`config.mk`:
```
export PLATFORM = ihp-sg13g2
export DESIGN_NAME = pwr_rail_seq_n
export DESIGN_NICKNAME = d
export VERILOG_FILES = /design/src/rtl/pwr_rail_seq_n.sv
export SDC_FILE = /design/constraint.sdc
export NUM_CORES = 1
export LEC_CHECK = 0
export ABC_AREA = 1
export BUFFER_PORTS_ARGS = -buffer_cell sg13g2_buf_2
export CORE_AREA = 22 22 105 149
export DETAILED_ROUTE_END_ITERATION = 8
export DIE_AREA = 0 0 127 171
export MAX_ROUTING_LAYER = Metal4
export PLACE_DENSITY = 0.75
export RECOVER_POWER = 100
export SLEW_MARGIN = 0
export SYNTH_ARGS = -nofsm -noshare
export SYNTH_HDL_FRONTEND = slang
export SYNTH_SLANG_ARGS = --single-unit
```
`constraint.sdc`:
```
create_clock -name iClk -period 1.65 [get_ports iClk]
set_input_delay 0.4125 -clock iClk [delete_from_list [all_inputs] [get_ports iClk]]
set_output_delay 0.4125 -clock iClk [all_outputs]
set_load 0.01 [all_outputs]
```
`src/rtl/pwr_rail_seq_n.sv`:
```
// N-rail power sequencer: ordered power-up with per-rail power-good wait, reverse power-down, fault latching.
// Optional build macro PWR_SEQ_PG_DEGLITCH_EN adds a 4-sample low filter on runtime power-good drops.
module pwr_rail_seq_n #(
  parameter int NUM_RAILS  = 4,
  parameter int CLK_PER_MS = 2000,
  parameter int ON_DLY_MS  = 10,
  parameter int PG_TMO_MS  = 10000,
  parameter int OFF_DLY_MS = 10,
  parameter int DLY_W      = 16
) (
  input  logic                 iClk,
  input  logic                 iRst_n,
  input  logic                 iPwr_Req,
  input  logic                 iAbort,
  input  logic                 iFault_Clr,
  input  logic [NUM_RAILS-1:0] iPWRGD,
  output logic [NUM_RAILS-1:0] oRail_EN,
  output logic                 oSeq_Done,
  output logic                 oFault,
  output logic [1:0]           oFault_Type,
  output logic [3:0]           oFault_Rail,
  output logic [3:0]           oDBG_FSM_curr
);

  localparam logic [3:0] ST_IDLE    = 4'h9;
  localparam logic [3:0] ST_ON_DLY  = 4'h7;
  localparam logic [3:0] ST_ON_PG   = 4'h5;
  localparam logic [3:0] ST_RUN     = 4'h0;
  localparam logic [3:0] ST_OFF_DLY = 4'h3;
  localparam logic [3:0] ST_FAULT   = 4'hF;

  localparam int PW = (CLK_PER_MS > 1) ? $clog2(CLK_PER_MS) : 1;
  localparam logic [PW-1:0]        PRE_LAST  = PW'(CLK_PER_MS - 1);
  localparam logic [DLY_W-1:0]     ON_DLY    = DLY_W'(ON_DLY_MS);
  localparam logic [DLY_W-1:0]     PG_TMO    = DLY_W'(PG_TMO_MS);
  localparam logic [DLY_W-1:0]     OFF_DLY   = DLY_W'(OFF_DLY_MS);
  localparam logic [3:0]           LAST_RAIL = 4'(NUM_RAILS - 1);
  localparam logic [NUM_RAILS-1:0] RAIL_ONE  = {{(NUM_RAILS-1){1'b0}}, 1'b1};

  logic [3:0]           state_q, state_d;
  logic [PW-1:0]        presc_q;
  logic [DLY_W-1:0]     dly_q, dly_d;
  logic [3:0]           idx_q, idx_d;
  logic [NUM_RAILS-1:0] en_q, en_d;
  logic [1:0]           ftype_q, ftype_d;
  logic [3:0]           frail_q, frail_d;
  logic                 dly_clr;
  logic                 ms_tick;
  logic [NUM_RAILS-1:0] idx_oh;
  logic                 pg_cur;
  logic [NUM_RAILS-1:0] drop;
  logic [3:0]           drop_idx;
  logic [3:0]           hi_idx;

  assign ms_tick = (presc_q == PRE_LAST);

  always_ff @(posedge iClk) begin
    if (!iRst_n) begin
      presc_q <= '0;
    end else if (ms_tick) begin
      presc_q <= '0;
    end else begin
      presc_q <= presc_q + PW'(1);
    end
  end

`ifdef PWR_SEQ_PG_DEGLITCH_EN
  logic [1:0] flt_q [NUM_RAILS];

  // A rail only counts as dropped once its power-good has been low for four RUN samples in a row.
  always_ff @(posedge iClk) begin
    for (int i = 0; i < NUM_RAILS; i++) begin
      if (!iRst_n || iPWRGD[i] || (state_q != ST_RUN)) begin
        flt_q[i] <= 2'd0;
      end else if (flt_q[i] != 2'd3) begin
        flt_q[i] <= flt_q[i] + 2'd1;
      end
    end
  end

  always_comb begin
    drop = '0;
    for (int i = 0; i < NUM_RAILS; i++) begin
      drop[i] = en_q[i] & ~iPWRGD[i] & (flt_q[i] == 2'd3);
    end
  end
`else
  assign drop = en_q & ~iPWRGD;
`endif

  assign idx_oh = RAIL_ONE << idx_q;
  assign pg_cur = |(iPWRGD & idx_oh);

  always_comb begin
    drop_idx = 4'd0;
    hi_idx   = 4'd0;
    for (int i = NUM_RAILS - 1; i >= 0; i--) begin
      if (drop[i]) drop_idx = 4'(i);
    end
    for (int i = 0; i < NUM_RAILS; i++) begin
      if (en_q[i]) hi_idx = 4'(i);
    end
  end

  always_comb begin
    state_d = state_q;
    idx_d   = idx_q;
    en_d    = en_q;
    ftype_d = ftype_q;
    frail_d = frail_q;
    dly_clr = 1'b0;
    case (state_q)
      ST_IDLE: begin
        if (iPwr_Req) begin
          state_d = ST_ON_DLY;
          idx_d   = 4'd0;
        end
      end
      ST_ON_DLY, ST_ON_PG: begin
        if ((state_q == ST_ON_PG) && !pg_cur && (dly_q == PG_TMO)) begin
          state_d = ST_FAULT;
          en_d    = '0;
          ftype_d = 2'd1;
          frail_d = idx_q;
        end else if (!iPwr_Req) begin
          // Unwind from the highest rail that is actually on; nothing on means nothing to sequence down.
          if (|en_q) begin
            state_d = ST_OFF_DLY;
            idx_d   = hi_idx;
            en_d    = en_q & ~(RAIL_ONE << hi_idx);
          end else begin
            state_d = ST_IDLE;
          end
        end else if (state_q == ST_ON_DLY) begin
          if (dly_q == ON_DLY) begin
            en_d    = en_q | idx_oh;
            state_d = ST_ON_PG;
          end
        end else if (pg_cur) begin
          if (idx_q == LAST_RAIL) begin
            state_d = ST_RUN;
          end else begin
            idx_d   = idx_q + 4'd1;
            state_d = ST_ON_DLY;
          end
        end
      end
      ST_RUN: begin
        if (|drop) begin
          state_d = ST_FAULT;
          en_d    = '0;
          ftype_d = 2'd2;
          frail_d = drop_idx;
        end else if (!iPwr_Req) begin
          state_d = ST_OFF_DLY;
          idx_d   = LAST_RAIL;
          en_d    = en_q & ~(RAIL_ONE << LAST_RAIL);
        end
      end
      ST_OFF_DLY: begin
        if (dly_q == OFF_DLY) begin
          if (idx_q == 4'd0) begin
            state_d = ST_IDLE;
          end else begin
            idx_d   = idx_q - 4'd1;
            en_d    = en_q & ~(RAIL_ONE << (idx_q - 4'd1));
            dly_clr = 1'b1;
          end
        end
      end
      ST_FAULT: begin
        if (iFault_Clr && !iPwr_Req && !iAbort) begin
          state_d = ST_IDLE;
          ftype_d = 2'd0;
          frail_d = 4'd0;
        end
      end
      default: begin
        state_d = ST_IDLE;
        en_d    = '0;
      end
    endcase
    if (iAbort && (state_q != ST_FAULT)) begin
      state_d = ST_FAULT;
      en_d    = '0;
      ftype_d = 2'd3;
      frail_d = 4'd0;
    end
  end

  always_comb begin
    if (dly_clr || (state_d != state_q) || (state_q == ST_IDLE) ||
        (state_q == ST_RUN) || (state_q == ST_FAULT)) begin
      dly_d = '0;
    end else if (ms_tick) begin
      dly_d = dly_q + DLY_W'(1);
    end else begin
      dly_d = dly_q;
    end
  end

  always_ff @(posedge iClk) begin
    if (!iRst_n) begin
      state_q <= ST_IDLE;
      dly_q   <= '0;
      idx_q   <= 4'd0;
      en_q    <= '0;
      ftype_q <= 2'd0;
      frail_q <= 4'd0;
    end else begin
      state_q <= state_d;
      dly_q   <= dly_d;
      idx_q   <= idx_d;
      en_q    <= en_d;
      ftype_q <= ftype_d;
      frail_q <= frail_d;
    end
  end

  assign oRail_EN      = en_q;
  assign oSeq_Done     = (state_q == ST_RUN);
  assign oFault        = (state_q == ST_FAULT);
  assign oFault_Type   = ftype_q;
  assign oFault_Rail   = frail_q;
  assign oDBG_FSM_curr = state_q;

endmodule

```
# [After elaboration in Yosys (flattened, before gate mapping)]
# Index checks and enable logic that the tools add are counted.
[classes] n_addsub=4 eq_ne=31 shift=3 muxes=56 bitwise_logic=10 reduce_logical=30
[op_table] op="two-way mux 4 bit" count=41
[op_table] op="case mux 4 bit (4 select lines)" count=2
[op_table] op="case mux 4 bit (5 select lines)" count=1
[op_table] op="adder 16 x 1 -> 16 bit, second input constant" count=1
[op_table] op="AND 4 bit" count=4
[op_table] op="equality test 16 x 14 -> 1 bit, second input constant" count=1
[op_table] op="equality test 16 x 4 -> 1 bit, second input constant" count=1
[op_table] op="!= test 4 bit, second input constant" count=4
[op_table] op="!= test 3 bit, second input constant" count=5
[op_table] op="!= test 2 bit, second input constant" count=7
[op_table] op="AND reduction 7 bit" count=2
[op_table] op="inverter 4 bit" count=3
[op_table] op="case mux 4 bit (3 select lines)" count=1
[op_table] op="OR reduction 4 bit" count=3
[op_table] op="<< shifter 1 x 4 -> 4 bit, first input constant" count=3
[op_table] op="adder 11 x 1 -> 11 bit, second input constant" count=1
[op_table] op="equality test 11 bit, second input constant" count=1
[op_table] op="AND reduction 11 bit" count=1
[op_table] op="two-way mux 2 bit" count=5
[op_table] op="OR reduction 2 bit" count=5
[op_table] op="equality test 4 x 2 -> 1 bit, second input constant" count=2
[op_table] op="equality test 4 x 3 -> 1 bit, second input constant" count=2
[op_table] op="equality test 4 bit, second input constant" count=2
[op_table] op="zero test 4 bit" count=2
[op_table] op="17 further kinds" count=34
[word_totals] reg_bits=45 in_bits=9 wordCells=142

# [Longest topological paths before layout]
# Gate-level depths: netlist of run 1.
[depth] word_depth=15 ltp_mapped=17 depth_no_buf=15

# [Worst setup path before layout of run 1]
# OpenSTA, ideal clock, no wires.
[synth_path] path_type="input port to flip-flop" start="input iPWRGD[0]" end="register dly_q[10]" setup_ns=0.119 arrival_time_ns=1.418 required_time_ns=1.531 slack_ns=0.113 stages=16 path_buffers=1 path_cell_list="inv_1 > nand2_1 > inv_1 > nor2_1 > nand2_1 > nand2_1 > nand2_1 > nor2_1 > nand2_1 > nor2_1 > nor2_1 > nor2_1 > nor2b_1 > nand2_2 > buf_8 > nor2_2"
[synth_via] elab_chain_len=14 word_cells_on_any_way=21 classes_between="1 x eq/ne; 7 x mux; 3 x bitwise; 10 x reduce/logical"
[synth_rtl] item="from (decl)" line_no="16" source="input logic [NUM_RAILS-1:0] iPWRGD,"
[synth_rtl] item="AND 4 bit" line_no="92" source="assign pg_cur = |(iPWRGD & idx_oh);"
[synth_rtl] item="OR reduction 4 bit" line_no="92"
[synth_rtl] item="two-way mux 4 bit or zero test 1 bit (tied branches)" line_no="139, 120"
[synth_rtl] item="two-way mux 4 bit or logical AND 1 bit (tied branches)" line_no="134, 120"
[synth_rtl] item="two-way mux 4 bit or logical AND 1 bit (tied branches)" line_no="125, 120"
[synth_rtl] item="two-way mux 4 bit" line_no="120" source="if ((state_q == ST_ON_PG) && !pg_cur && (dly_q == PG_TMO)) begin"
[synth_rtl] item="case mux 4 bit (5 select lines) *" line_no="112" source="case (state_q)"
[synth_rtl] item="two-way mux 4 bit *" line_no="183" source="if (iAbort && (state_q != ST_FAULT)) begin"
[synth_rtl] item="!= test 4 bit *" line_no="192" source="if (dly_clr || (state_d != state_q) || (state_q == ST_IDLE) ||"
[synth_rtl] item="logical OR 1 bit * (3 in series)" line_no="192"
[synth_rtl] item="logical OR 1 bit *" line_no="193" source="(state_q == ST_RUN) || (state_q == ST_FAULT)) begin"
[synth_rtl] item="OR reduction 2 bit (no source line) *"
[synth_rtl] item="to (signal assigned)" line_no="212" source="dly_q <= dly_d;"
[synth_rtl] item="to (decl)" line_no="42" source="logic [DLY_W-1:0] dly_q, dly_d;"
# Every way passes the cells marked *; elsewhere a longest branch is shown, timed or not.
# A chain may end at the register's enable or synchronous reset.

# [Worst setup path in the final report of run 1]
[layout_path] start="register en_q[1], in the netlist oRail_EN[1]" end="register idx_q[3]"
[layout_via] elab_chain_len=4 word_cells_on_any_way=6 classes_between="2 x eq/ne; 1 x bitwise; 3 x reduce/logical"
[layout_rtl] item="from (decl)" line_no="44" source="logic [NUM_RAILS-1:0] en_q, en_d;"
[layout_rtl] item="from (signal assigned)" line_no="214" source="en_q <= en_d;"
[layout_rtl] item="AND 4 bit" line_no="88" source="assign drop = en_q & ~iPWRGD;"
[layout_rtl] item="OR reduction 4 bit" line_no="149" source="if (|drop) begin"
[layout_rtl] item="!= test 2 bit (no source line)"
[layout_rtl] item="AND reduction 11 bit (no source line) *"
[layout_rtl] item="to (signal assigned)" line_no="213" source="idx_q <= idx_d;"
[layout_rtl] item="to (decl)" line_no="43" source="logic [3:0] idx_q, idx_d;"
# Marks and branches as above.

==> results of run 1 <==
==> synth_stat cells (2+ instances only) <==
master,count,area [sq um]
nor2b_1,7,63.5
xnor2_1,13,189
nand2_2,10,109
nand4_1,6,65.3
and2_1,2,18.1
nor2_1,77,559
nand2_1,85,617
nor3_1,22,200
inv_1,56,305
nor2_2,20,218
nand3_1,25,227
nand2b_1,6,54.4
a221oi_1,3,43.5
a21oi_1,24,218
o21ai_1,12,109
a22oi_1,6,65.1
dfrbpq_1,45,2200
buf_4,2,29.0
inv_2,5,36.3
nor3_2,5,81.6
==> power breakdown <==
part           switching (mW)  internal, mW
Combinational           0.196         0.113
Sequential             0.0166          1.50
Clock                   0.246         0.206
==> per-layer routing <==
layer,GRT usage,vias up
Metal1,-,1635
Metal2,0.211,1305
Metal3,0.0810,160
Metal4,0.0147,0
Metal5,-,-
==> layout make-up <==
| type | count | area (sq um) | area share |
|---|---|---|---|
| flip-flops and latches | 45 | 2210 | 0.340 |
| clock buffers | 9 | 131 | 0.0201 |
| tie cells | 45 | 327 | 0.0503 |
| clock inverters | 3 | 16.3 | 0.00251 |
| inverters | 62 | 352 | 0.0542 |
| repair buffers | 72 | 572 | 0.0880 |
| multi-input cells | 327 | 2890 | 0.445 |
==> final timing paths <==
kind / slack, ns / cells past startpoint / end
max: 0.12 / 12 / idx_q[3]
min reg2reg: 0.27 / 1 / presc_q[0]
min: 0.27 / 1 / presc_q[0]
max reg2reg: 0.12 / 12 / idx_q[3]
==> worst register-to-register path, stage by stage (launching register included) <==
cell,delay [ns]
dfrbpq_1,0.23
inv_1,0.09
nor2_1,0.06
nor2_1,0.11
nand2_2,0.08
nand2_1,0.07
buf_1,0.09
nand3_1,0.08
nor4_1,0.21
nand2_2,0.16
buf_1,0.10
a21oi_1,0.08
nor2_1,0.04
==> logic make-up (layout without fill, tap and decap cells) <==
group,count (synthesis),after routing,share of synthesized area
AND/OR/NAND/NOR,268,268,0.407
buffers and inverters,67,146,0.0763
AO/OA/AOI/OAI,45,45,0.0789
flip-flops,45,45,0.399
XOR/XNOR,14,14,0.0368
other,1,45,0.00131
==> stage by stage <==
step	hold slack (ns)	utilization	TNS, ns	std cells
after floorplan	0.258	-	0	484
after global placement	0.269	0.612	0	543
after detailed placement	0.277	0.612	-0.0491	543
after CTS	0.290	0.626	0	555
after global routing	0.299	0.631	-0.105	563
final	0.272	0.631	0	563
==> registers in the layout, summed over array words and instances, names as in the netlist <==
name	cells
dly_q	16
idx_q	4
oDBG_FSM_curr	4
presc_q	11
oFault_Type	2
oRail_EN	4
oFault_Rail	4
==> timing repair <==
action	4_1_cts	5_1_grt
setup buffers	0	8
setup endpoints to repair	0	25
resized for setup	0	6
hold buffers	0	0
==> impl_metrics.env, run 1 <==
export IMPL_hpwlAfterDp_mm=9.03
export IMPL_clockRootBuffer="buf_4"
export IMPL_first_iter_violations=179
export IMPL_ys_ff_latch=45
export IMPL_worst_path_buf_inv=3
export IMPL_startpoint="oRail_EN[1]"
export IMPL_cts_path_max_buffers=2
export IMPL_rsz0062_at_grt="yes"
export IMPL_min_period_over_period=0.924
export IMPL_antenna_found_initial=0
export IMPL_timing_rr_start="oRail_EN[1]"
export IMPL_power_mw=2.27
export IMPL_syn_area_sq_um=5520
export IMPL_layout_commonest_cell="nand2_1"
export IMPL_hold_class="reg2reg"
export IMPL_crit_fanout=8
export IMPL_ys_seq_area_frac=0.399
export IMPL_crit_family="simple AND/OR/NAND/NOR gates"
export IMPL_placed_area_sq_um=6300
export IMPL_drc=0
export IMPL_postSynthCellCount=440
export IMPL_fp_dieW_um=127
export IMPL_rows=33
export IMPL_cap_violations=0
export IMPL_n_antenna_cell=0
export IMPL_clk_pin_slew_ns=0.04
export IMPL_grt_pass1_wl_mm=17.4
export IMPL_wl_metal2_mm=6.26
export IMPL_metal3_length_mm=3.65
export IMPL_status="complete, no violations"
export IMPL_grt_overflow_total=0
export IMPL_path_cells="inv_1, nor2_1, nor2_1, nand2_2, nand2_1, buf_1, nand3_1, nor4_1, nand2_2, buf_1, a21oi_1, nor2_1"
export IMPL_fin_skew_ns=0.00689
export IMPL_avgSynthCellArea_sq_um=12.5
export IMPL_place_gp_congestion=0.643
export IMPL_leakage_nw=255
export IMPL_initial_core_util=0.536
export IMPL_setup_slack_ns=0.125
export IMPL_min_period_ns=1.53
export IMPL_slew_viol_final=0
export IMPL_die_y_um=171
export IMPL_most_common_layout_cells="84 x nand2_1, 75 x nor2_1, 59 x inv_1, 56 x buf_1, 45 x tiehi"
export IMPL_worst_path_max_delay_cell="dfrbpq_1"
export IMPL_wl_metal4_mm=1.22
export IMPL_grt_use_total=0.100
export IMPL_worstHoldStart="presc_q[0]"
export IMPL_dieArea_sq_um=21700
export IMPL_topRoutingLayerUsed="Metal4"
export IMPL_hold_violations=0
export IMPL_cts_max_level=3
export IMPL_layout_nets=571
export IMPL_drive_above_1_share=0.126
export IMPL_slew_limit_headroom=0.895
export IMPL_power_density_nw_per_um2=350
export IMPL_finalSetupViolCount=0
export IMPL_yosys_warnings=1
export IMPL_area_growth_pct=17.7
export IMPL_worstSetupPathType="reg2reg"
export IMPL_wl_mm=11.1
export IMPL_cp_required_ns=1.76
export IMPL_ir_drop_v=0.00651
export IMPL_fmaxAchievable_ghz=0.656
export IMPL_cpMostUsedCell="nor2_1"
export IMPL_ios=25
export IMPL_tritoncts="built"
export IMPL_via_count=3100
export IMPL_worst_pin_slew_ns=0.263
export IMPL_grt_max_degree=9
export IMPL_synth_ff_type="dfrbpq_1"
export IMPL_drtAntennaViolNets=0
export IMPL_slowest_delay_ns=0.23
export IMPL_dp_slack_ns=-0.0123
export IMPL_fillers=593
export IMPL_cts_sinks=45
export IMPL_cts_buffers_inserted=9
export IMPL_grt_pass1_vias=2906
export IMPL_design_area_sq_um=6500
export IMPL_wl_per_cell_um=19.8
export IMPL_clock_latency_ns=0.24
export IMPL_cp_start_kind="flop"
export IMPL_drv_fanout=0
export IMPL_io_buffers=24
export IMPL_endpoint_kind="flop"
export IMPL_cp_data_arrival_time_ns=1.64
export IMPL_core_sq_um=10300
export IMPL_vias_per_cell=5.51
export IMPL_firstDrtPassIters=4
export IMPL_synth_cell_type_count=29
export IMPL_taps=0
(Power assumes the default switching activity.)
==> run 2, diff against run 1 <==
--- a/config.mk
+++ b/config.mk
@@ -7,11 +7,11 @@
 export LEC_CHECK = 0
 export ABC_AREA = 1
 export BUFFER_PORTS_ARGS = -buffer_cell sg13g2_buf_2
-export CORE_AREA = 22 22 105 149
+export CORE_AREA = 22 22 111 158
 export DETAILED_ROUTE_END_ITERATION = 8
-export DIE_AREA = 0 0 127 171
+export DIE_AREA = 0 0 133 180
 export MAX_ROUTING_LAYER = Metal4
-export PLACE_DENSITY = 0.75
+export PLACE_DENSITY = 0.67
 export RECOVER_POWER = 100
 export SLEW_MARGIN = 0
 export SYNTH_ARGS = -nofsm -noshare
==> run 2 against run 1 <==
Against the previous run: design area stayed put; cell count is 0.36% higher; register-to-register slack better by 0.03 ns; sequential share of layout area hardly changed; critical path depth is 3 higher; combinational power is 3% lower; largest power group unchanged; highest routed layer unchanged.
==> impl_metrics.env, run 2 (same netlist as run 1, synthesis figures left out) <==
export IMPL_status="complete, no violations"
export IMPL_reg_top3="dly_q: 16 flops, presc_q: 11 flops"
export IMPL_cp_data_arrival_time_ns=1.60
export IMPL_largest_reg_flops=16
export IMPL_dieArea_sq_um=23900
export IMPL_crit_fanout=4
export IMPL_use_metal3=0.0833
export IMPL_fin_skew_ns=0.00968
export IMPL_die_y_um=180
export IMPL_worstHoldEndpoint="presc_q[0]"
export IMPL_rrSetupSlack_ns=0.16
export IMPL_vias_per_cell=5.48
export IMPL_most_common_layout_cells="87 x nand2_1, 76 x nor2_1, 60 x buf_1, 59 x inv_1, 45 x tiehi"
export IMPL_rows=35
export IMPL_cp_required_ns=1.76
export IMPL_hold_violations=0
export IMPL_wl_mm=11.1
export IMPL_slew_limit_headroom=0.900
export IMPL_clockRootBuffer="buf_4"
export IMPL_clk_pin_slew_ns=0.04
export IMPL_ios=25
export IMPL_tritoncts="built"
export IMPL_wl_per_cell_um=19.6
export IMPL_core_sq_um=11700
export IMPL_worstSetupPathType="reg2reg"
export IMPL_initial_core_util=0.470
export IMPL_use_metal4=0.00532
export IMPL_top_register="dly_q"
export IMPL_fmaxAchievable_ghz=0.671
export IMPL_power_mw=2.27
export IMPL_via_count=3095
export IMPL_place_gp_congestion=0.644
export IMPL_fp_dieW_um=133
export IMPL_r2r_end="oRail_EN[2]"
export IMPL_layout_nets=573
export IMPL_grt_pass1_wl_mm=17.5
export IMPL_holdPathStages=1
export IMPL_postCtsHoldBufs=0
export IMPL_r2r_cells=15
export IMPL_grt_max_degree=9
export IMPL_ir_drop_v=0.00281
export IMPL_grt_busiest_layer="Metal2"
export IMPL_cap_violations=0
export IMPL_cp_start_kind="flop"
export IMPL_hold_class="reg2reg"
export IMPL_leakage_nw=342
export IMPL_antenna_found_initial=0
export IMPL_io_buffers=24
export IMPL_endpoint_kind="flop"
export IMPL_grt_pass1_vias=2974
export IMPL_cts_max_level=3
export IMPL_area_growth_pct=17.7
export IMPL_min_period_over_period=0.904
export IMPL_power_density_nw_per_um2=349
export IMPL_setup_slack_ns=0.159
export IMPL_cts_buffers_inserted=9
export IMPL_worst_pin_slew_ns=0.250
export IMPL_taps=0
export IMPL_drc=0
export IMPL_n_antenna_cell=0
export IMPL_slew_viol_final=0
export IMPL_first_iter_violations=249
export IMPL_firstDrtPassIters=4
export IMPL_grt_use_total=0.0895
export IMPL_worstHoldStart="presc_q[0]"
export IMPL_clock_latency_ns=0.24
export IMPL_min_period_ns=1.49
export IMPL_finalSetupViolCount=0
export IMPL_drive_above_1_share=0.120
export IMPL_drv_fanout=0
export IMPL_cts_path_max_buffers=2
export IMPL_grt_overflow_total=0
export IMPL_drtAntennaViolNets=0
export IMPL_hpwlAfterDp_mm=9.09
export IMPL_cts_sinks=45
export IMPL_dp_slack_ns=-0.0138
export IMPL_layout_commonest_cell="nand2_1"
export IMPL_timing_rr_start="idx_q[2]"
export IMPL_use_metal2=0.182
==> run 2: cell types whose count changed in the layout (fill, tap and decap cells not counted), moves of 2 or more <==
cell and change:
buf_1 +4, nand2_1 +3, nand2_2 -3, buf_2 -2
==> run 2: repair_timing <==
item | CTS | global route
setup buffers | 0 | 7
gates resized for setup | 0 | 11
endpoints found under the setup margin | 0 | 29
==> run 2: per-stage QoR <==
stage	hold slack [ns]	std cells	cell area [sq um]	TNS [ns]	util
CTS	0.292	558	6470	0	0.551
finish	0.280	565	6500	0	0.553
global placement	0.276	546	6330	0	0.539
global route	0.297	565	6500	-0.00722	0.553
floorplan	0.258	484	5840	0	-
detailed placement	0.279	546	6330	-0.0628	0.539
==> run 2: critical path: stages, from the launching register on <==
cell and delay [ns]:
dfrbpq_1 0.26, inv_4 0.05, nand2_1 0.06, nor2_2 0.05, nand2_1 0.04, nand2_1 0.05, nor2_1 0.16, nand2_2 0.14
nand2_1 0.11, nor2_2 0.05, nand2_1 0.04, nand2_1 0.09, nor2_2 0.11, inv_1 0.07, nand2_1 0.04, a21oi_1 0.05
==> run 2: cell type report <==
class / instances / area, sq um
flip-flops and latches: 45 / 2210
repair buffers: 74 / 573
fillers: 724 / 5250
clock inverters: 3 / 16.3
tie cells: 45 / 327
inverters: 62 / 352
multi-input cells: 327 / 2890
clock buffers: 9 / 131
==> run 2: worst max-delay path by stage <==
stage,start,cells after the start,to,slack (ns)
floorplan,iPWRGD[0],16,dly_q[10],0.11
global placement,iPWRGD[0],15,dly_q[0],0.02
detailed placement,iPWRGD[0],15,dly_q[6],-0.01
CTS,oDBG_FSM_curr[0],15,dly_q[6],0.07
global route,oDBG_FSM_curr[2],13,dly_q[15],-0.003
finish,idx_q[2],15,oRail_EN[2],0.16
==> run 2: power breakdown <==
| group | internal, mW | switching (mW) |
|---|---|---|
| sequential | 1.50 | 0.0173 |
| clock | 0.206 | 0.246 |
| combinational | 0.106 | 0.193 |
==> run 2: layer usage <==
metal / wire length [um] / vias up
Metal3: 3910 / 123
Metal5: 0 / -
Metal4: 861 / 0
Metal2: 6310 / 1337
Metal1: - / 1635
==> run 3, diff against run 2 <==
--- a/config.mk
+++ b/config.mk
@@ -7,9 +7,9 @@
 export LEC_CHECK = 0
 export ABC_AREA = 1
 export BUFFER_PORTS_ARGS = -buffer_cell sg13g2_buf_2
-export CORE_AREA = 22 22 111 158
+export CORE_AREA = 22 22 99 178
 export DETAILED_ROUTE_END_ITERATION = 8
-export DIE_AREA = 0 0 133 180
+export DIE_AREA = 0 0 121 200
 export MAX_ROUTING_LAYER = Metal4
 export PLACE_DENSITY = 0.67
 export RECOVER_POWER = 100
==> run 3 against run 2 <==
Against the previous run: via count down 2.5%; worst hold slack better by 0.014 ns; fmax decreased by 2.4%; global-route usage decreased by 0.17 points; sequential cell count unchanged; first-iteration DRC count down 56%; combinational power grew 8.7%; setup slack worse by 0.037 ns; largest cell class unchanged.
==> impl_metrics.env, run 3 (same netlist as run 1, synthesis figures left out) <==
export IMPL_fp_dieW_um=121
export IMPL_power_mw=2.54
export IMPL_hpwlAfterDp_mm=8.35
export IMPL_grt_max_degree=9
export IMPL_cts_max_level=3
export IMPL_cap_violations=0
export IMPL_drive_above_1_share=0.175
export IMPL_grt_pass1_wl_mm=16.7
export IMPL_endpoint_kind="flop"
export IMPL_final_instance_count_excl_fill=566
export IMPL_rows=41
export IMPL_ir_drop_v=0.00983
export IMPL_dp_slack_ns=-0.0958
export IMPL_setup_tns_final_ns=0
export IMPL_largest_reg_flops=16
export IMPL_rrSetupSlack_ns=0.13
export IMPL_io_buffers=24
export IMPL_placed_cells=544
export IMPL_worstSetupPathType="in2reg"
export IMPL_taps=0
export IMPL_wl_per_cell_um=18.7
export IMPL_leakage_nw=343
export IMPL_cts_sinks=45
export IMPL_reg_top3="dly_q: 16 flops, presc_q: 11 flops"
export IMPL_n_antenna_cell=0
export IMPL_antenna_found_initial=0
export IMPL_fmaxAchievable_ghz=0.655
export IMPL_most_common_layout_cells="81 x nand2_1, 67 x nor2_1, 59 x inv_1, 52 x buf_1, 45 x tiehi"
export IMPL_drc=0
export IMPL_clk_pin_slew_ns=0.03
export IMPL_drtAntennaViolNets=0
export IMPL_hold_class="reg2reg"
export IMPL_final_util=0.564
export IMPL_drv_fanout=0
export IMPL_cts_buffers_inserted=9
export IMPL_place_gp_congestion=0.616
export IMPL_worst_path_max_delay_cell="buf_8"
export IMPL_wl_mm=10.6
export IMPL_firstDrtPassIters=4
export IMPL_layout_commonest_cell="nand2_1"
export IMPL_slew_viol_final=0
export IMPL_fin_skew_ns=0.00320
export IMPL_tritoncts="built"
export IMPL_whs_ns=0.294
export IMPL_hold_violations=0
export IMPL_ios=25
export IMPL_cts_path_max_buffers=2
export IMPL_core_sq_um=11900
export IMPL_finalSetupViolCount=0
export IMPL_slowest_delay_ns=0.12
export IMPL_vias_per_cell=5.33
export IMPL_top_register="dly_q"
export IMPL_cp_required_ns=1.70
export IMPL_clockRootBuffer="buf_8"
export IMPL_power_density_nw_per_um2=378
export IMPL_design_area_sq_um=6720
export IMPL_crit_fanout=7
export IMPL_path_cells="buf_2, inv_1, nand2_1, inv_1, nor2_2, nand2_2, nand2_1, nand2_1, nor2_1, nand2_1, nor2_1, nor2_1, nor2_1, nor2b_2, nand2_2, buf_8, nor2b_1"
export IMPL_min_period_ns=1.53
export IMPL_grt_overflow_total=0
export IMPL_clock_latency_ns=0.18
export IMPL_min_period_over_period=0.926
export IMPL_via_count=3019
export IMPL_cp_start_kind="input pin"
export IMPL_grt_pass1_vias=2952
export IMPL_worst_pin_slew_ns=0.221
export IMPL_area_growth_pct=21.7
export IMPL_setup_slack_ns=0.122
export IMPL_grt_use_total=0.0878
export IMPL_layout_nets=574
export IMPL_first_iter_violations=109
export IMPL_status="complete, no violations"
export IMPL_initial_core_util=0.464
export IMPL_dieArea_sq_um=24200
export IMPL_placed_area_sq_um=6300
export IMPL_cp_data_arrival_time_ns=1.58
export IMPL_postCtsHoldBufs=0
export IMPL_die_y_um=200
export IMPL_slew_limit_headroom=0.912
[run 3: path summary, 6_finish.rpt]
kind,from,end,depth (start not counted)
hold reg to reg,presc_q[0],presc_q[0],1
setup reg to reg,oDBG_FSM_curr[2],dly_q[13],12
setup / recovery,iPWRGD[0],dly_q[13],17
hold / removal,presc_q[0],presc_q[0],1
[run 3: critical path: cells and delay by family]
family                 cells  cell delay (ns)
and+or+nand+nor           13             0.89
buffers and inverters      4             0.27
[run 3: layer usage]
layer | wire length, um | vias up | track usage
Metal4 | 378 | 0 | 0
Metal2 | 5430 | 1309 | 0.155
Metal1 | - | 1635 | -
Metal3 | 4750 | 75 | 0.103
Metal5 | 0 | - | -
[run 3: where the power goes]
| part | internal [mW] | switching (mW) |
|---|---|---|
| sequential | 1.51 | 0.0156 |
| clock | 0.406 | 0.285 |
| combinational | 0.125 | 0.200 |
[run 3: what timing repair did]
item                                    4_1_cts  5_1_grt
resized for setup                             0       30
setup buffers                                 0       11
endpoints found under the setup margin        0       23
[run 3: layout make-up]
cell class	count	area (sq um)
clock inverter	3	16.3
clock buffer	9	212
timing repair buffer	75	635
tie	45	327
multi-input combinational	327	2950
fill	732	5190
inverter	62	352
sequential	45	2220
